Note: the PDK is modified. The flow below ran on IHP SG13G2 with a modified .lib file, in which the cells' delays, pin capacitances and power were randomly rescaled. The results are therefore not those of the original IHP SG13G2. The other PDK files (.lef, .gds, wire RC) are unchanged.

===== src/rtl/alu_seq.sv =====
// Sequential ALU for the execute stage: registered result plus NZVC flags, with
// valid/ready handshakes on both sides and an iterative shift-add unsigned multiply.
module alu_seq #(
  parameter int WIDTH = 16,
  parameter int SHW   = $clog2(WIDTH)
) (
  input  logic             clk,
  input  logic             rst_n,
  input  logic             in_valid,
  output logic             in_ready,
  input  logic [WIDTH-1:0] A,
  input  logic [WIDTH-1:0] B,
  input  logic [3:0]       sel,
  output logic             out_valid,
  input  logic             out_ready,
  output logic [WIDTH-1:0] Out,
  output logic             N,
  output logic             Z,
  output logic             V,
  output logic             C,
  output logic             busy
);

  localparam logic [3:0] OP_ADD = 4'b0000;
  localparam logic [3:0] OP_SUB = 4'b0001;
  localparam logic [3:0] OP_AND = 4'b0010;
  localparam logic [3:0] OP_OR  = 4'b0011;
  localparam logic [3:0] OP_XOR = 4'b0100;
  localparam logic [3:0] OP_SHL = 4'b0101;
  localparam logic [3:0] OP_SHR = 4'b0110;
  localparam logic [3:0] OP_SRA = 4'b0111;
  localparam logic [3:0] OP_MUL = 4'b1000;
  localparam logic [SHW-1:0] CNT_LAST = SHW'(WIDTH - 1);

  typedef enum logic [1:0] {IDLE, BUSY, HOLD} state_t;

  state_t               state, state_nxt;
  logic                 accept, mul_start, mul_last;
  logic [SHW-1:0]       cnt;
  logic [2*WIDTH-1:0]   acc, mcand, acc_sum;
  logic [WIDTH-1:0]     mplier;
  logic [WIDTH+1:0]     alu_res;

  // Single-cycle ops; returns {C, V, result}. Shifts carry a guard bit so the
  // last bit shifted out lands in a fixed position (and is 0 for a zero shift).
  function automatic logic [WIDTH+1:0] alu_eval(input logic [3:0]       op,
                                                input logic [WIDTH-1:0] a,
                                                input logic [WIDTH-1:0] b);
    logic [WIDTH-1:0]    r;
    logic                c, v;
    logic [WIDTH:0]      ext;
    logic signed [WIDTH:0] sext;
    logic [SHW-1:0]      sh;
    sh   = b[SHW-1:0];
    r    = a;
    c    = 1'b0;
    v    = 1'b0;
    ext  = '0;
    sext = '0;
    case (op)
      OP_ADD: begin
        ext = {1'b0, a} + {1'b0, b};
        r   = ext[WIDTH-1:0];
        c   = ext[WIDTH];
        v   = (a[WIDTH-1] == b[WIDTH-1]) && (r[WIDTH-1] != a[WIDTH-1]);
      end
      OP_SUB: begin
        ext = {1'b0, a} - {1'b0, b};
        r   = ext[WIDTH-1:0];
        c   = ~ext[WIDTH];
        v   = (a[WIDTH-1] != b[WIDTH-1]) && (r[WIDTH-1] != a[WIDTH-1]);
      end
      OP_AND: r = a & b;
      OP_OR:  r = a | b;
      OP_XOR: r = a ^ b;
      OP_SHL: begin
        ext = {1'b0, a} << sh;
        r   = ext[WIDTH-1:0];
        c   = ext[WIDTH];
      end
      OP_SHR: begin
        ext = {a, 1'b0} >> sh;
        r   = ext[WIDTH:1];
        c   = ext[0];
      end
      OP_SRA: begin
        sext = $signed({a, 1'b0}) >>> sh;
        r    = sext[WIDTH:1];
        c    = sext[0];
      end
      default: r = a;
    endcase
    return {c, v, r};
  endfunction

  assign accept    = in_valid && in_ready;
  assign mul_start = accept && (sel == OP_MUL);
  assign mul_last  = (state == BUSY) && (cnt == CNT_LAST);
  assign acc_sum   = acc + (mplier[0] ? mcand : '0);
  assign alu_res   = alu_eval(sel, A, B);

  always_ff @(posedge clk or negedge rst_n) begin
    if (!rst_n) state <= IDLE;
    else        state <= state_nxt;
  end

  always_comb begin
    state_nxt = state;
    case (state)
      IDLE: if (accept) state_nxt = mul_start ? BUSY : HOLD;
      BUSY: if (mul_last) state_nxt = HOLD;
      HOLD: begin
        if (accept)         state_nxt = mul_start ? BUSY : HOLD;
        else if (out_ready) state_nxt = IDLE;
      end
      default: state_nxt = IDLE;
    endcase
  end

  always_comb begin
    busy      = (state == BUSY);
    out_valid = (state == HOLD);
    in_ready  = (state == IDLE) || ((state == HOLD) && out_ready);
  end

  // Result/flag registers and the multiplier: multiplicand shifts left while the
  // multiplier shifts right, so each step only inspects mplier[0].
  always_ff @(posedge clk or negedge rst_n) begin
    if (!rst_n) begin
      Out    <= '0;
      N      <= 1'b0;
      Z      <= 1'b0;
      V      <= 1'b0;
      C      <= 1'b0;
      acc    <= '0;
      mcand  <= '0;
      mplier <= '0;
      cnt    <= '0;
    end else if (mul_start) begin
      acc    <= '0;
      mcand  <= {{WIDTH{1'b0}}, A};
      mplier <= B;
      cnt    <= '0;
    end else if (accept) begin
      Out <= alu_res[WIDTH-1:0];
      N   <= alu_res[WIDTH-1];
      Z   <= (alu_res[WIDTH-1:0] == '0);
      V   <= alu_res[WIDTH];
      C   <= alu_res[WIDTH+1];
    end else if (state == BUSY) begin
      acc    <= acc_sum;
      mcand  <= mcand << 1;
      mplier <= mplier >> 1;
      cnt    <= cnt + 1'b1;
      if (mul_last) begin
        Out <= acc_sum[WIDTH-1:0];
        N   <= acc_sum[WIDTH-1];
        Z   <= (acc_sum[WIDTH-1:0] == '0);
        V   <= |acc_sum[2*WIDTH-1:WIDTH];
        C   <= |acc_sum[2*WIDTH-1:WIDTH];
      end
    end
  end

endmodule


===== config.mk =====
export PLATFORM = ihp-sg13g2
export DESIGN_NAME = alu_seq
export DESIGN_NICKNAME = d
export VERILOG_FILES = /design/src/rtl/alu_seq.sv
export SDC_FILE = /design/constraint.sdc
export NUM_CORES = 1
export LEC_CHECK = 0
export BUFFER_PORTS_ARGS = -buffer_cell sg13g2_buf_2
export CAP_MARGIN = 20
export CORE_MARGIN = 20
export CORE_UTILIZATION = 64
export DETAILED_ROUTE_END_ITERATION = 12
export LIB_FILES = /design/modified/sg13g2_stdcell_typ_1p20V_25C.lib
export PLACE_DENSITY = 0.84
export SLEW_MARGIN = 15
export SYNTH_ARGS = -nofsm -noshare
export SYNTH_HDL_FRONTEND = slang
export SYNTH_SLANG_ARGS = --single-unit

===== constraint.sdc =====
create_clock -name clk -period 5.8 [get_ports clk]
set_input_delay 1.45 -clock clk [delete_from_list [all_inputs] [get_ports clk]]
set_output_delay 1.45 -clock clk [all_outputs]
set_load 0.1 [all_outputs]

===== ihp-sg13g2_excerpts/config.mk =====
# From ihp-sg13g2/config.mk (excerpt)
# The design's config.mk overrides what is set with ?=.
export DONT_USE_CELLS += \
sg13g2_lgcp_1 \
sg13g2_sighold \
sg13g2_slgcp_1 \
sg13g2_dfrbp_2
export MIN_ROUTING_LAYER    ?= Metal2
export MAX_ROUTING_LAYER    ?= Metal5

===== ihp-sg13g2_excerpts/tech.lef =====
# From ihp-sg13g2/lef/sg13g2_tech.lef (excerpt)
LAYER Metal2
  TYPE ROUTING ;
  DIRECTION VERTICAL ;
  PITCH 0.48 ;
  WIDTH 0.20 ;
END Metal2
LAYER Metal3
  TYPE ROUTING ;
  DIRECTION HORIZONTAL ;
  PITCH 0.42 ;
  WIDTH 0.20 ;
END Metal3
LAYER Metal4
  TYPE ROUTING ;
  DIRECTION VERTICAL ;
  PITCH 0.48 ;
  WIDTH 0.20 ;
END Metal4
LAYER Metal5
  TYPE ROUTING ;
  DIRECTION HORIZONTAL ;
  PITCH 0.42 ;
  WIDTH 0.20 ;
END Metal5
# From ihp-sg13g2/lef/sg13g2_stdcell.lef (excerpt)
SITE CoreSite
  CLASS CORE ;
  SIZE 0.48 BY 3.78 ;
END CoreSite

===== ihp-sg13g2_excerpts/setRC.tcl =====
# From ihp-sg13g2/setRC.tcl (excerpt)
# Resistance in kohm and capacitance in pF, per um of wire. Final timing uses extracted values instead.
set_layer_rc -layer Metal2 -resistance 2.53519E-03 -capacitance 1.69121E-04
set_layer_rc -layer Metal3 -resistance 1.54329E-03 -capacitance 1.82832E-04
set_layer_rc -layer Metal4 -resistance 6.31424E-04 -capacitance 1.66454E-04
set_layer_rc -layer Metal5 -resistance 6.84051E-04 -capacitance 8.57431E-05
set_wire_rc -signal -resistance 2.07259E-03 -capacitance 1.73072E-04
set_wire_rc -clock -resistance 2.48603E-03 -capacitance 1.44812E-04

===== ihp-sg13g2_excerpts/modified/cells.lib =====
/* modified .lib (not the original values) */
/* Excerpt of the modified library that the flow read. Cells: for some kinds of gate, the type with
   the most total area after synthesis (run 1). It also covers part of the worst setup path after
   synthesis (run 1). Delay tables are given for some arcs of that path, cut to the rows and columns
   near its slews and loads. Where several tables fit an arc's edges, the slowest sets its delay;
   tables that set no delay on this path are left out. The other tables are samples, cut to their
   first index points. Other cells, attributes and tables are omitted. */
/* /design/modified/sg13g2_stdcell_typ_1p20V_25C.lib (modified) */
library (sg13g2_stdcell_typ_1p20V_25C) {
  delay_model : table_lookup;
  capacitive_load_unit (1,pf);
  leakage_power_unit : "1pW";
  time_unit : "1ns";
  voltage_unit : "1V";
  nom_voltage : 1.2;
  power_lut_template (POWER_7x7ds1) {
    variable_1 : input_transition_time;
    variable_2 : total_output_net_capacitance;
  }
  lu_table_template (TIMING_DELAY_7x7ds1) {
    variable_1 : input_net_transition;
    variable_2 : total_output_net_capacitance;
  }
  power_lut_template (passive_POWER_7x1ds1) {
    variable_1 : input_transition_time;
  }
  cell (sg13g2_a21o_1) {
    area : 12.7008;
    pin (X) {
      direction : "output";
      function : "((A1*A2)+B1)";
      max_capacitance : 0.3;
      timing () {
        related_pin : "A1";
        timing_sense : positive_unate;
        timing_type : combinational;
        when : "!B1";
        cell_rise (TIMING_DELAY_7x7ds1) {
          index_1 ("0.0186, 0.0966, 0.174, 0.3294");
          index_2 ("0.001, 0.0234");
          values ( \
            "0.112268, 0.210529", \
            "0.162134, 0.260568", \
            "0.197473, 0.297468", \
            "0.249526, 0.351423" \
          );
        }
      }
    }
    pin (A1) {
      direction : "input";
      capacitance : 0.0026904;
      rise_capacitance : 0.00268288;
      fall_capacitance : 0.00269794;
    }
    pin (A2) {
      direction : "input";
      capacitance : 0.00277927;
      rise_capacitance : 0.00282288;
      fall_capacitance : 0.00273565;
    }
    pin (B1) {
      direction : "input";
      capacitance : 0.00260531;
      rise_capacitance : 0.002669;
      fall_capacitance : 0.00254164;
    }
  }
  cell (sg13g2_a21oi_1) {
    area : 9.072;
    cell_leakage_power : 147.675;
    pin (Y) {
      direction : "output";
      function : "!((A1*A2)+B1)";
      max_capacitance : 0.3;
    }
    pin (A1) {
      direction : "input";
      capacitance : 0.00298378;
      rise_capacitance : 0.00295606;
      fall_capacitance : 0.0030115;
    }
    pin (A2) {
      direction : "input";
      capacitance : 0.003019;
      rise_capacitance : 0.00306486;
      fall_capacitance : 0.00297313;
    }
    pin (B1) {
      direction : "input";
      capacitance : 0.00284951;
      rise_capacitance : 0.00291931;
      fall_capacitance : 0.00277971;
    }
  }
  cell (sg13g2_and2_1) {
    area : 9.072;
    cell_leakage_power : 137.61;
    pin (X) {
      direction : "output";
      function : "(A*B)";
      max_capacitance : 0.3;
      timing () {
        related_pin : "B";
        timing_sense : positive_unate;
        timing_type : combinational;
        cell_rise (TIMING_DELAY_7x7ds1) {
          index_1 ("0.6408, 1.263");
          index_2 ("0.001, 0.0234, 0.039");
          values ( \
            "0.364454, 0.516094, 0.596799", \
            "0.466567, 0.64271, 0.726585" \
          );
        }
      }
    }
    pin (A) {
      direction : "input";
      capacitance : 0.00213575;
      rise_capacitance : 0.00213727;
      fall_capacitance : 0.00213422;
    }
    pin (B) {
      direction : "input";
      capacitance : 0.00213034;
      rise_capacitance : 0.00217518;
      fall_capacitance : 0.0020855;
    }
  }
  cell (sg13g2_buf_1) {
    area : 7.2576;
    cell_leakage_power : 86.0473;
    pin (X) {
      direction : "output";
      function : "A";
      max_capacitance : 0.3;
      timing () {
        related_pin : "A";
        timing_sense : positive_unate;
        timing_type : combinational;
        cell_rise (TIMING_DELAY_7x7ds1) {
          index_1 ("0.0186, 0.0966, 0.174");
          index_2 ("0.0234, 0.039");
          values ( \
            "0.172973, 0.238337", \
            "0.223842, 0.289312", \
            "0.256168, 0.321515" \
          );
        }
      }
    }
    pin (A) {
      direction : "input";
      capacitance : 0.00258026;
      rise_capacitance : 0.00261371;
      fall_capacitance : 0.00254682;
    }
  }
  cell (sg13g2_dfrbpq_1) {
    area : 48.9888;
    cell_leakage_power : 439.044;
    pin (Q) {
      direction : "output";
      function : "IQ";
      max_capacitance : 0.3;
      timing () {
        related_pin : "CLK";
        timing_sense : non_unate;
        timing_type : rising_edge;
        cell_rise (TIMING_DELAY_7x7ds1) {
          index_1 ("0.0186, 0.0966");
          index_2 ("0.001, 0.0234");
          values ( \
            "0.264167, 0.37443", \
            "0.327662, 0.438896" \
          );
        }
      }
    }
    pin (CLK) {
      direction : "input";
      capacitance : 0.0025758;
      rise_capacitance : 0.0027615;
      fall_capacitance : 0.00235916;
      internal_power () {
        rise_power (passive_POWER_7x1ds1) {
          index_1 ("0.0186, 0.0966");
          values ( \
            "0.00773276, 0.00746235" \
          );
        }
      }
    }
    pin (D) {
      direction : "input";
      capacitance : 0.00132025;
      rise_capacitance : 0.00131086;
      fall_capacitance : 0.00132964;
    }
    pin (RESET_B) {
      direction : "input";
      capacitance : 0.00473059;
      rise_capacitance : 0.00473983;
      fall_capacitance : 0.00472289;
    }
    ff (IQ,IQN) {
      clear : "RESET_B'";
      clocked_on : "CLK";
      next_state : "D";
    }
  }
  cell (sg13g2_inv_1) {
    area : 5.4432;
    cell_leakage_power : 57.9629;
    pin (Y) {
      direction : "output";
      function : "!(A)";
      max_capacitance : 0.3;
      timing () {
        related_pin : "A";
        timing_sense : negative_unate;
        timing_type : combinational;
        cell_rise (TIMING_DELAY_7x7ds1) {
          index_1 ("0.0186, 0.0966, 0.174");
          index_2 ("0.001, 0.0234");
          values ( \
            "0.0236494, 0.0976314", \
            "0.0458084, 0.146486", \
            "0.0568782, 0.185185" \
          );
        }
      }
    }
    pin (A) {
      direction : "input";
      capacitance : 0.00321154;
      rise_capacitance : 0.0032695;
      fall_capacitance : 0.0031536;
    }
  }
  cell (sg13g2_mux2_1) {
    area : 18.144;
    cell_leakage_power : 194.608;
    pin (X) {
      direction : "output";
      function : "(!S*A0)+(S*A1)";
      max_capacitance : 0.3;
      timing () {
        related_pin : "A0";
        timing_sense : positive_unate;
        timing_type : combinational;
        cell_rise (TIMING_DELAY_7x7ds1) {
          index_1 ("0.0186, 0.0966");
          index_2 ("0.001, 0.0234");
          values ( \
            "0.143083, 0.270982", \
            "0.207401, 0.335903" \
          );
        }
      }
    }
    pin (A0) {
      direction : "input";
      capacitance : 0.00244688;
      rise_capacitance : 0.00248425;
      fall_capacitance : 0.00240951;
    }
    pin (A1) {
      direction : "input";
      capacitance : 0.00253846;
      rise_capacitance : 0.00257567;
      fall_capacitance : 0.00250124;
    }
    pin (S) {
      direction : "input";
      capacitance : 0.00444427;
      rise_capacitance : 0.004485;
      fall_capacitance : 0.00440355;
    }
  }
  cell (sg13g2_nand2_1) {
    area : 7.2576;
    cell_leakage_power : 129.181;
    pin (Y) {
      direction : "output";
      function : "!(A*B)";
      max_capacitance : 0.3;
      timing () {
        related_pin : "B";
        timing_sense : negative_unate;
        timing_type : combinational;
        cell_fall (TIMING_DELAY_7x7ds1) {
          index_1 ("0.0186, 0.0966, 0.174");
          index_2 ("0.001, 0.0234, 0.039");
          values ( \
            "0.0550456, 0.201235, 0.301219", \
            "0.0937202, 0.259144, 0.360359", \
            "0.116135, 0.308284, 0.414483" \
          );
        }
      }
      internal_power () {
        related_pin : "B";
        rise_power (POWER_7x7ds1) {
          index_1 ("0.0186, 0.0966, 0.174");
          index_2 ("0.001, 0.0234, 0.039");
          values ( \
            "0.00178388, 0.0019188, 0.00189623", \
            "0.00164437, 0.00179431, 0.00179907", \
            "0.00175076, 0.00173792, 0.00177185" \
          );
        }
      }
    }
    pin (A) {
      direction : "input";
      capacitance : 0.00222217;
      rise_capacitance : 0.00225428;
      fall_capacitance : 0.00219005;
    }
    pin (B) {
      direction : "input";
      capacitance : 0.00229315;
      rise_capacitance : 0.00238394;
      fall_capacitance : 0.00220235;
    }
  }
  cell (sg13g2_nand2b_1) {
    area : 9.072;
    pin (Y) {
      direction : "output";
      function : "!(!A_N*B)";
      max_capacitance : 0.3;
      timing () {
        related_pin : "A_N";
        timing_sense : positive_unate;
        timing_type : combinational;
        cell_rise (TIMING_DELAY_7x7ds1) {
          index_1 ("0.0186, 0.0966");
          index_2 ("0.001, 0.0234");
          values ( \
            "0.0817811, 0.184574", \
            "0.134143, 0.237831" \
          );
        }
      }
    }
    pin (A_N) {
      direction : "input";
      capacitance : 0.00172648;
      rise_capacitance : 0.00174952;
      fall_capacitance : 0.00170344;
    }
    pin (B) {
      direction : "input";
      capacitance : 0.00232953;
      rise_capacitance : 0.00242066;
      fall_capacitance : 0.00223842;
    }
  }
  cell (sg13g2_nor2_1) {
    area : 7.2576;
    cell_leakage_power : 83.7527;
    pin (Y) {
      direction : "output";
      function : "!(A+B)";
      max_capacitance : 0.3;
    }
    pin (A) {
      direction : "input";
      capacitance : 0.00270621;
      rise_capacitance : 0.00268084;
      fall_capacitance : 0.00273157;
    }
    pin (B) {
      direction : "input";
      capacitance : 0.00259796;
      rise_capacitance : 0.00266357;
      fall_capacitance : 0.00253235;
    }
  }
  cell (sg13g2_nor2b_1) {
    area : 9.072;
    pin (Y) {
      direction : "output";
      function : "!(A+!B_N)";
      max_capacitance : 0.3;
      timing () {
        related_pin : "B_N";
        timing_sense : positive_unate;
        timing_type : combinational;
        cell_rise (TIMING_DELAY_7x7ds1) {
          index_1 ("0.0186, 0.0966");
          index_2 ("0.0648, 0.108");
          values ( \
            "0.547289, 0.855519", \
            "0.589712, 0.897908" \
          );
        }
      }
    }
    pin (A) {
      direction : "input";
      capacitance : 0.0026019;
      rise_capacitance : 0.00266767;
      fall_capacitance : 0.00253613;
    }
    pin (B_N) {
      direction : "input";
      capacitance : 0.00201668;
      rise_capacitance : 0.00204356;
      fall_capacitance : 0.00198981;
    }
  }
  cell (sg13g2_o21ai_1) {
    area : 9.072;
    cell_leakage_power : 178.562;
    pin (Y) {
      direction : "output";
      function : "!((A1+A2)*B1)";
      max_capacitance : 0.3;
      timing () {
        related_pin : "A1";
        timing_sense : negative_unate;
        timing_type : combinational;
        cell_rise (TIMING_DELAY_7x7ds1) {
          index_1 ("0.0186, 0.0966");
          index_2 ("0.001, 0.0234");
          values ( \
            "0.116304, 0.389111", \
            "0.165906, 0.445496" \
          );
        }
      }
      internal_power () {
        related_pin : "B1";
        rise_power (POWER_7x7ds1) {
          index_1 ("0.0186, 0.0966");
          index_2 ("0.001, 0.0234, 0.039");
          values ( \
            "0.00113925, 0.00148473, 0.0014796", \
            "0.00103608, 0.00132595, 0.00135217" \
          );
        }
      }
    }
    pin (A1) {
      direction : "input";
      capacitance : 0.00296696;
      rise_capacitance : 0.00304848;
      fall_capacitance : 0.00288545;
    }
    pin (A2) {
      direction : "input";
      capacitance : 0.00293973;
      rise_capacitance : 0.00310424;
      fall_capacitance : 0.00277522;
    }
    pin (B1) {
      direction : "input";
      capacitance : 0.00282447;
      rise_capacitance : 0.00290367;
      fall_capacitance : 0.00274528;
    }
  }
  cell (sg13g2_or2_1) {
    area : 9.072;
    cell_leakage_power : 152.81;
    pin (X) {
      direction : "output";
      function : "(A+B)";
      max_capacitance : 0.3;
      timing () {
        related_pin : "A";
        timing_sense : positive_unate;
        timing_type : combinational;
        cell_rise (TIMING_DELAY_7x7ds1) {
          index_1 ("0.0186, 0.0966");
          index_2 ("0.001, 0.0234");
          values ( \
            "0.0817317, 0.177394", \
            "0.135619, 0.232041" \
          );
        }
      }
    }
    pin (A) {
      direction : "input";
      capacitance : 0.00187625;
      rise_capacitance : 0.00186907;
      fall_capacitance : 0.00188342;
    }
    pin (B) {
      direction : "input";
      capacitance : 0.00174581;
      rise_capacitance : 0.00178521;
      fall_capacitance : 0.00170641;
    }
  }
  cell (sg13g2_xnor2_1) {
    area : 14.5152;
    cell_leakage_power : 185.029;
    pin (Y) {
      direction : "output";
      function : "!(A^B)";
      max_capacitance : 0.3;
      timing () {
        related_pin : "A";
        timing_sense : non_unate;
        timing_type : combinational;
        cell_rise (TIMING_DELAY_7x7ds1) {
          index_1 ("0.0186, 0.0966, 0.174");
          index_2 ("0.001, 0.0234, 0.039");
          values ( \
            "0.0669072, 0.22929, 0.339907", \
            "0.100783, 0.268857, 0.379921", \
            "0.121828, 0.303031, 0.415055" \
          );
        }
      }
    }
    pin (A) {
      direction : "input";
      capacitance : 0.00455365;
      rise_capacitance : 0.00458053;
      fall_capacitance : 0.00452677;
    }
    pin (B) {
      direction : "input";
      capacitance : 0.00412153;
      rise_capacitance : 0.00413878;
      fall_capacitance : 0.00410428;
    }
  }
}

(results with the modified .lib)
# Cells and area after synthesis (run 1), for the excerpt's cell types
# lib_cell n total_area_um2
set synth_cells_by_type {}
lappend synth_cells_by_type {dfrbpq_1 105 5143.8}
lappend synth_cells_by_type {o21ai_1 220 1995.8}
lappend synth_cells_by_type {nand2_1 254 1843.4}
lappend synth_cells_by_type {buf_1 169 1226.5}
lappend synth_cells_by_type {nor2_1 141 1023.3}
lappend synth_cells_by_type {a21oi_1 107 970.7}
lappend synth_cells_by_type {mux2_1 52 943.5}
lappend synth_cells_by_type {xnor2_1 50 725.8}
lappend synth_cells_by_type {inv_1 78 424.6}
lappend synth_cells_by_type {a21o_1 27 342.9}
lappend synth_cells_by_type {and2_1 36 326.6}
lappend synth_cells_by_type {nand2b_1 35 317.5}
lappend synth_cells_by_type {nor2b_1 26 235.9}
lappend synth_cells_by_type {or2_1 17 154.2}
lappend synth_cells_by_type {{types not in the excerpt (22)} 442 5155.5}
lappend synth_cells_by_type {total 1759 20830.1}

# Cell delays on the worst setup path before layout (run 1)
# OpenSTA, ideal clock, no wires.
dict set report synth_launch {
  path_type {in2reg}
  input_arrival_ns 1.4500
}
# lib_cell pins edges input_transition_ns fanout load_pF arc_delay_ns
set synth_path_arcs {}
lappend synth_path_arcs {nand2b_1 {A_N -> Y} {rise -> rise} 0.0000 2 0.0052 0.0883}
lappend synth_path_arcs {nor2b_1 {B_N -> Y} {rise -> rise} 0.0644 3 0.1046 0.8558}
lappend synth_path_arcs {and2_1 {B -> X} {rise -> rise} 1.0664 1 0.0026 0.4464}
lappend synth_path_arcs {buf_1 {A -> X} {rise -> rise} 0.0948 10 0.0241 0.2254}
lappend synth_path_arcs {nand2_1 {A -> Y} {rise -> fall} 0.1601 1 0.0028 0.1158}
lappend synth_path_arcs {a221oi_1 {C1 -> Y} {fall -> rise} 0.0840 1 0.0024 0.1323}
lappend synth_path_arcs {nand3_1 {C -> Y} {rise -> fall} 0.1497 2 0.0054 0.1937}
lappend synth_path_arcs {nor3_1 {C -> Y} {fall -> rise} 0.1226 1 0.0024 0.1221}
lappend synth_path_arcs {nand2_1 {B -> Y} {rise -> fall} 0.1069 1 0.0024 0.1076}
lappend synth_path_arcs {nor4_1 {D -> Y} {fall -> rise} 0.0876 1 0.0024 0.1360}
lappend synth_path_arcs {nand3_1 {C -> Y} {rise -> fall} 0.1426 1 0.0025 0.1615}
lappend synth_path_arcs {nor3_1 {C -> Y} {fall -> rise} 0.1176 1 0.0024 0.1207}
lappend synth_path_arcs {nand2_1 {B -> Y} {rise -> fall} 0.1059 1 0.0024 0.1072}
lappend synth_path_arcs {nor4_1 {D -> Y} {fall -> rise} 0.0882 1 0.0027 0.1406}
lappend synth_path_arcs {a21o_1 {A1 -> X} {rise -> rise} 0.1440 1 0.0013 0.1852}
dict set report synth_capture {
  t_arrival_ns 4.5886
  t_required_ns 5.5962
  setup_slack_ns 1.0076
}

(results with the modified .lib)
==> out/qor.yml, run 1 <==
required_ns: 6.12
drive_gt1_frac: 0.0510
numPortBuffers: 62
hp-class: "register to register"
fin_nets: 1821
cp_top_family: "simple AND/OR/NAND/NOR gates"
path_cells: "buf_2 -> buf_1 -> inv_1 -> buf_1 -> buf_1 -> mux2_1 -> inv_1 -> a221oi_1 -> nand3b_1 -> a221oi_1 -> nand3_1 -> nor4_1 -> nand3_1 -> nor3_1 -> nand2_1 -> nor4_1 -> a21o_1"
rows: 47
hold_buffers: 0
post_cts.repair.setup_buffers: 0
drv_fanout: 1
tightest_slew_ns: 1.00
wl_metal2_mm: 23.7
period_minus_slack_ns: 4.96
num_antenna_cells: 0
p_leak_nw: 1060
synth_warnings: 1
finalCritPeriodShare: 0.856
path_buf_inv: 6
dieHeight_um: 220
grt_start_max_net_pins: 17
maxSlewViolCount: 0
ios: 63
start_util: 0.651
final_common_cell: "nand2_1"
synth_seq_cells: 105
cts-root-buf: "buf_8"
grt_setup_unrepaired: "no"
pre_cts_slack_ns: 0.451
fin_util: 0.669
endpoint_kind: "register"
max_stage_delay_ns: 0.40
post_drt_via_cell_ratio: 7.26
powerDensity_nw_per_um2: 136
synth_ff_type: "dfrbpq_1"
cts_tree: "built"
die_x_um: 220
cp-start-kind: "input pin"
hold_violations: 0
netlist_area_um2: 20800
ant_nets: 0
wl_per_cell_um: 28.3
synth-simple-area-share: 0.301
yosysUniqueCellTypes: 36
grt_pass1_wl_mm: 78.3
cpMostUsedCell: "buf_1"
synthCells: 1759
dp_hpwl_mm: 40.3
final_area_um2: 21400
status: "finished with violations"
layout_common_cells: "nand2_1 (254), o21ai_1 (220), buf_1 (176)"
fin_tns_setup_ns: 0
path_class: "input pin to register"
htreeDepth: 4
syn_to_final_growth_pct: 2.73
vias: 13000
die_area_um2: 48600
place.gp.congestion: 0.569
vdd_ir_drop_max_v: 0.00569
gr-total-overflow: 0
setup_viol: 0
nWellTaps: 0
drtIter0Drc: 1131
place_area_um2: 20600
setup_ws_ns: 0.836
skew_ns: 0.0161
grt_pass1_vias: 11900
synth_comb_area_leader: "simple AND/OR/NAND/NOR gates"
drt-total-wl_mm: 50.5
max_freq_ghz: 0.201
clkLatencyLatePin_ns: 0.52
cts_made_buffers: 17
synth_seq_area_share: 0.247
dr_wl_metal4_mm: 6.22
synth.mux.area_fraction: 0.0508
postSynthAreaPerCell_um2: 11.8
cts_buffer_depth: 2
grt.total_usage: 0.137
firstDrtPassIters: 5
core_um2: 32000
path_max_fanout: 8
synthXorXnorAreaFrac: 0.0599
drcViolationCount: 0
clk_pin_slew_ns: 0.05
clock_sinks: 105
maxCapViolCount: 0
crit_arrival_ns: 5.28
critPathSlowestCell: "mux2_1"
failed_checks: "max-fanout violations"
antenna_found_initial: 0
max_slew_margin: 0.601
cts_resized: 0
synth-compound-area-share: 0.223
synth_nets: 1799
wl_metal3_mm: 20.5
## state kept, by name, summed over array words and instances, names as in the netlist
name	flops
acc	32
mcand	32
Out	16
mplier	16
cnt	4
state	2
C	1
V	1
Z	1
## kinds of logic (layout without fill, tap and decap cells)
family | count (synthesis) | after routing
and+or+nand+nor | 738 | 738
AOI/OAI and AO/OA | 465 | 465
buffers and inverters | 310 | 337
DFF | 105 | 105
xor gates and xnor gates | 86 | 86
muxes | 55 | 55
## per-stage QoR
stage / total power [W] / instances / hold slack (ns)
2_1_floorplan: 0.00211 / 1759 / 0.458
3_3_place_gp: 0.00233 / 1762 / 0.478
3_5_place_dp: 0.00239 / 1762 / 0.489
4_1_cts: 0.00288 / 1786 / 0.517
5_1_grt: 0.00309 / 1786 / 0.529
6_report: 0.00290 / 1786 / 0.513
## cell type report
type	instances	area, um^2
flip-flops and latches	105	5140
clock buffers	24	800
repair buffers	232	1800
inverters	81	446
multi-input cells	1344	13200
fillers	1672	10600
## cell usage after synthesis, types with 33 or more instances
| library cell | number | area [um^2] |
|---|---|---|
| buf_1 | 169 | 1230 |
| o21ai_1 | 220 | 2000 |
| xor2_1 | 36 | 523 |
| a21oi_1 | 107 | 971 |
| nand2_1 | 254 | 1840 |
| a22oi_1 | 76 | 824 |
| and2_1 | 36 | 327 |
| nor2_1 | 141 | 1020 |
| a221oi_1 | 33 | 479 |
| nand3_1 | 90 | 816 |
| dfrbpq_1 | 105 | 5140 |
| inv_1 | 78 | 425 |
| buf_2 | 36 | 327 |
| mux2_1 | 52 | 943 |
| xnor2_1 | 50 | 726 |
| nand2b_1 | 35 | 318 |
| nor3_1 | 52 | 472 |
## final timing paths
| check | depth (start not counted) | from | to | slack (ns) |
|---|---|---|---|---|
| worst max-delay path | 17 | B[1] | Z | 0.84 |
| worst min-delay path | 2 | mplier[14] | mplier[14] | 0.51 |
| worst max register to register | 15 | mplier[0] | C | 1.18 |
| worst min register to register | 2 | mplier[14] | mplier[14] | 0.51 |
| max in group asynchronous | 4 | rst_n | Out[10] | 3.13 |
| min in group asynchronous | 1 | rst_n | mplier[3] | 1.38 |
## tightest hold or removal path, cell delays in order (launching register included)
cell,delay (ns)
dfrbpq_1,0.32
nand2_1,0.06
nand2_1,0.08
## layer usage
| layer | part of all wire | GRT usage |
|---|---|---|
| Metal2 | 0.47 | 0.358 |
| Metal3 | 0.41 | 0.192 |
| Metal4 | 0.12 | 0.0181 |
| Metal5 | 0.0019 | 0 |
## power breakdown
group	switching (W)	internal [W]
Combinational	0.000893	0.000346
Sequential	0.000214	0.000970
Clock	0.000225	0.000254
Total	0.00133	0.00157
(Power assumes the default switching activity.)
==> run 2: changes to the inputs <==
--- a/config.mk
+++ b/config.mk
@@ -7,11 +7,13 @@
 export LEC_CHECK = 0
 export BUFFER_PORTS_ARGS = -buffer_cell sg13g2_buf_2
 export CAP_MARGIN = 20
+export CELL_PAD_IN_SITES_DETAIL_PLACEMENT = 1
+export CELL_PAD_IN_SITES_GLOBAL_PLACEMENT = 1
 export CORE_MARGIN = 20
-export CORE_UTILIZATION = 64
+export CORE_UTILIZATION = 49
 export DETAILED_ROUTE_END_ITERATION = 12
 export LIB_FILES = /design/modified/sg13g2_stdcell_typ_1p20V_25C.lib
-export PLACE_DENSITY = 0.84
+export PLACE_DENSITY = 0.85
 export SLEW_MARGIN = 15
 export SYNTH_ARGS = -nofsm -noshare
 export SYNTH_HDL_FRONTEND = slang
(results with the modified .lib)
==> run 2 against run 1 <==
The run still ends with max-fanout violations unresolved; clock skew fell by 0.0089 ns; first-iteration DRC count fell by 11%; power rose by 1.7%; largest power group unchanged; critical path depth fell by 1; global-route usage fell by 1.4 points; sequential share of layout area fell by 0.089 points; wire length rose by 13%; via count fell by 0.69%.
==> out/qor.yml, run 2 (synthesis results as in run 1) <==
whs_path_depth: 2
vdd_ir_drop_max_v: 0.00283
cp_top_family: "simple AND/OR/NAND/NOR gates"
drcViolationCount: 0
fin_nets: 1832
nFillCells: 3142
gr-total-overflow: 0
crit-reg2reg-launch: "mplier[0]"
min_from: "mplier[2]"
wl_metal3_mm: 23.0
max_freq_ghz: 0.202
hold_violations: 0
ant_nets: 0
critPathSlowestCell: "mux2_1"
required_ns: 6.11
maxSlewViolCount: 0
nWellTaps: 0
wl_per_cell_um: 31.8
grt_setup_unrepaired: "no"
numPortBuffers: 62
antenna_found_initial: 0
path_class: "input pin to register"
layout_common_cells: "nand2_1 (254), o21ai_1 (220), buf_1 (187)"
dp.cells: 1773
grt.total_usage: 0.122
stdcell_count: 1797
firstDrtPassIters: 5
timing.rr.end: "C"
dp_hpwl_mm: 45.9
start_util: 0.505
max_stage_delay_ns: 0.44
core_um2: 41300
fin_tns_setup_ns: 0
cp-start-kind: "input pin"
drv_fanout: 1
endpoint_kind: "register"
powerDensity_nw_per_um2: 137
grt_pass1_vias: 12600
failed_checks: "max-fanout violations"
max_slew_margin: 0.591
holdPathEnd: "mplier[2]"
path_cells: "buf_2 -> buf_1 -> buf_1 -> mux2_1 -> mux2_1 -> inv_1 -> a221oi_1 -> nand3b_1 -> a221oi_1 -> nand3_1 -> nor4_1 -> nand3_1 -> nor3_1 -> nand2_1 -> nor4_1 -> a21o_1"
tightest_slew_ns: 1.03
finalCritPeriodShare: 0.854
setup_viol: 0
dr_wl_metal4_mm: 3.89
period_minus_slack_ns: 4.95
num_antenna_cells: 0
vias: 12900
grt_start_max_net_pins: 17
place.gp.congestion: 0.515
crit_arrival_ns: 5.26
rows: 53
grt_pass1_wl_mm: 88.2
reg_top3: "acc: 32 flops, mcand: 32 flops"
reg2reg_depth: 15
ios: 63
clock_sinks: 105
hold_buffers: 0
cts_tree: "built"
cts_made_buffers: 17
cts_resized: 0
whs_ns: 0.525
htreeDepth: 4
final_common_cell: "nand2_1"
cts-root-buf: "buf_8"
drt-total-wl_mm: 57.1
clk_pin_slew_ns: 0.05
path_buf_inv: 4
drtIter0Drc: 1010
drive_gt1_frac: 0.0506
die_area_um2: 60600
p_leak_nw: 1630
wl_metal2_mm: 30.2
syn_to_final_growth_pct: 3.11
path_max_fanout: 8
dieHeight_um: 246
maxCapViolCount: 0
clkLatencyLatePin_ns: 0.52
skew_ns: 0.00725
hp-class: "register to register"
die_x_um: 246
r2r_setup_slack_ns: 1.00
post_drt_via_cell_ratio: 7.17
post_cts.repair.setup_buffers: 0
cts_buffer_depth: 2
status: "finished with violations"
## run 2: per-layer routing
metal	up-vias	share of wire	track usage
Metal5	-	0.00028	0
Metal4	5	0.068	0.00522
Metal3	587	0.40	0.171
Metal2	6152	0.53	0.331
Metal1	6139	-	-
## run 2: worst max-delay path by stage
stage | cells after the start | start | slack [ns] | to
final | 16 | B[0] | 0.85 | Z
after global routing | 15 | mplier[0] | 0.63 | V
after CTS | 17 | B[0] | 0.98 | Z
after detailed placement | 17 | B[0] | 0.45 | Z
after global placement | 16 | B[0] | 0.60 | Z
after floorplan | 15 | out_ready | 1.01 | Z
## run 2: final cells by class
cell class                 count  area [um^2]  share of cell area
inverter                      81          446              0.0208
multi-input combinational   1344        13200               0.615
sequential                   105         5140               0.239
clock buffer                  24          800              0.0372
timing repair buffer         243         1880              0.0874
## run 2: tightest hold or removal path, stage by stage (launching register included)
cell	delay [ns]
dfrbpq_1	0.32
nand2_1	0.06
nand2_1	0.08
## run 2: report_power, final
group	internal, W	switching (W)
Combinational	0.000347	0.000932
Clock	0.000254	0.000230
Sequential	0.000970	0.000217
Total	0.00157	0.00138
## run 2: metrics by stage
stage	total power, W	instance area, um^2	utilization	worst slack, ns
final	0.00295	21500	0.521	0.849
after detailed placement	0.00243	20700	0.501	0.447
after global placement	0.00237	20700	0.501	0.600
after global routing	0.00315	21500	0.521	0.631
after floorplan	0.00211	20800	-	1.01
after CTS	0.00294	21500	0.521	0.980
==> run 3: changes to the inputs <==
==> constraint.sdc (replaced) <==
create_clock -name clk -period 5.8 [get_ports clk]
set_input_delay 1.45 -clock clk [delete_from_list [all_inputs] [get_ports clk]]
set_output_delay 1.45 -clock clk [all_outputs]
set_load 0.005 [all_outputs]
(results with the modified .lib)
==> run 3 against run 2 <==
The run still ends with max-fanout violations unresolved; sequential share of layout area hardly changed; flip-flop and latch count stayed put; fmax is 0.36% lower; final cell count is 0.11% higher; final area hardly changed; die area stayed put; register-to-register slack worse by 0.02 ns; first-iteration DRC count is 3.1% lower.
==> out/qor.yml, run 3 (synthesis results as in run 1) <==
status: "finished with violations"
failed_checks: "max-fanout violations"
start_util: 0.505
dieHeight_um: 246
grt_pass1_wl_mm: 89.2
grt.total_usage: 0.124
path_class: "input pin to register"
rows: 53
place.gp.congestion: 0.509
max_slew_margin: 0.615
antenna_found_initial: 0
core_um2: 41300
hold_buffers: 0
vias: 12800
endpoint_kind: "register"
max_freq_ghz: 0.201
drtIter0Drc: 979
p_leak_nw: 1620
drive_gt1_frac: 0.0500
pre_cts_slack_ns: 0.519
clk_pin_slew_ns: 0.05
max_stage_delay_ns: 0.39
dr_wl_metal4_mm: 4.15
grt_setup_unrepaired: "no"
wl_per_cell_um: 32.1
hp-class: "register to register"
wl_metal3_mm: 23.4
period_minus_slack_ns: 4.97
cts_made_buffers: 17
required_ns: 6.07
fin_nets: 1834
clock_sinks: 105
hold_violations: 0
post_drt_via_cell_ratio: 7.14
setup_viol: 0
clkLatencyLatePin_ns: 0.52
tightest_slew_ns: 0.964
ios: 63
cp-start-kind: "input pin"
vdd_ir_drop_max_v: 0.00283
maxSlewViolCount: 0
grt_pass1_vias: 12700
setup_ws_ns: 0.832
firstDrtPassIters: 5
cts_buffer_depth: 2
die_area_um2: 60600
dp_hpwl_mm: 46.1
fin_tns_setup_ns: 0
drv_fanout: 1
path_max_fanout: 6
final_common_cell: "nand2_1"
dr.max_layer_used: "Metal5"
path_cells: "buf_2 -> nand3_1 -> a221oi_1 -> o21ai_1 -> or3_1 -> a221oi_1 -> nor4_1 -> buf_1 -> nor4_1 -> or4_1 -> a21oi_1 -> nor4_1 -> o21ai_1 -> and2_1 -> a21oi_1 -> o21ai_1"
cts-root-buf: "buf_8"
layout_common_cells: "nand2_1 (254), o21ai_1 (220), buf_1 (190)"
htreeDepth: 4
nFillCells: 3170
maxCapViolCount: 0
gr-total-overflow: 0
powerDensity_nw_per_um2: 129
post_cts.repair.setup_buffers: 0
cts_tree: "built"
die_x_um: 246
drt-total-wl_mm: 57.8
wl_metal2_mm: 30.0
skew_ns: 0.0229
drcViolationCount: 0
syn_to_final_growth_pct: 3.17
nWellTaps: 0
num_antenna_cells: 0
critPathSlowestCell: "or3_1"
numPortBuffers: 62
finalCritPeriodShare: 0.857
reg_top3: "acc: 32 flops, mcand: 32 flops"
cts_resized: 0
r2r_setup_slack_ns: 0.98
ant_nets: 0
grt_start_max_net_pins: 17
crit_arrival_ns: 5.24
## run 3: worst paths after layout
kind	from	endpoint	depth (start not counted)
max	B[0]	Out[13]	16
max reg2reg	acc[12]	C	15
min	acc[31]	acc[31]	2
min reg2reg	acc[31]	acc[31]	2
max in group asynchronous	rst_n	Out[1]	4
min in group asynchronous	rst_n	mplier[9]	1
## run 3: per-stage QoR
step / util / hold WS (ns) / power [W] / cells / area (um^2)
after floorplan: - / 0.458 / 0.00191 / 1759 / 20800
after global placement: 0.502 / 0.481 / 0.00218 / 1775 / 20700
after detailed placement: 0.502 / 0.492 / 0.00225 / 1775 / 20700
after CTS: 0.521 / 0.520 / 0.00275 / 1799 / 21500
after global routing: 0.521 / 0.549 / 0.00296 / 1799 / 21500
final: 0.521 / 0.519 / 0.00276 / 1799 / 21500
## run 3: power by group
| part | switching (W) | internal (W) | total, W |
|---|---|---|---|
| clock network | 0.000228 | 0.000254 | 0.000484 |
| logic | 0.000742 | 0.000346 | 0.00109 |
| registers | 0.000223 | 0.000970 | 0.00119 |
## run 3: metal layers
metal   GRT usage  vias to the layer above
Metal1          -                     6159
Metal2      0.326                     6142
Metal3      0.176                      532
Metal4     0.0107                       15
Metal5          0                        -
## run 3: worst max-delay path, delay by kind of cell
family / cells / cell delay (ns)
and+or+nand+nor: 7 / 1.77
buffers and inverters: 2 / 0.39
AOI/OAI and AO/OA: 7 / 1.64
## run 3: layout make-up
type / count / area, um^2 / area share
inverters: 81 / 446 / 0.0208
multi-input cells: 1344 / 13200 / 0.615
flip-flops and latches: 105 / 5140 / 0.239
repair buffers: 245 / 1890 / 0.0880
clock buffers: 24 / 800 / 0.0372
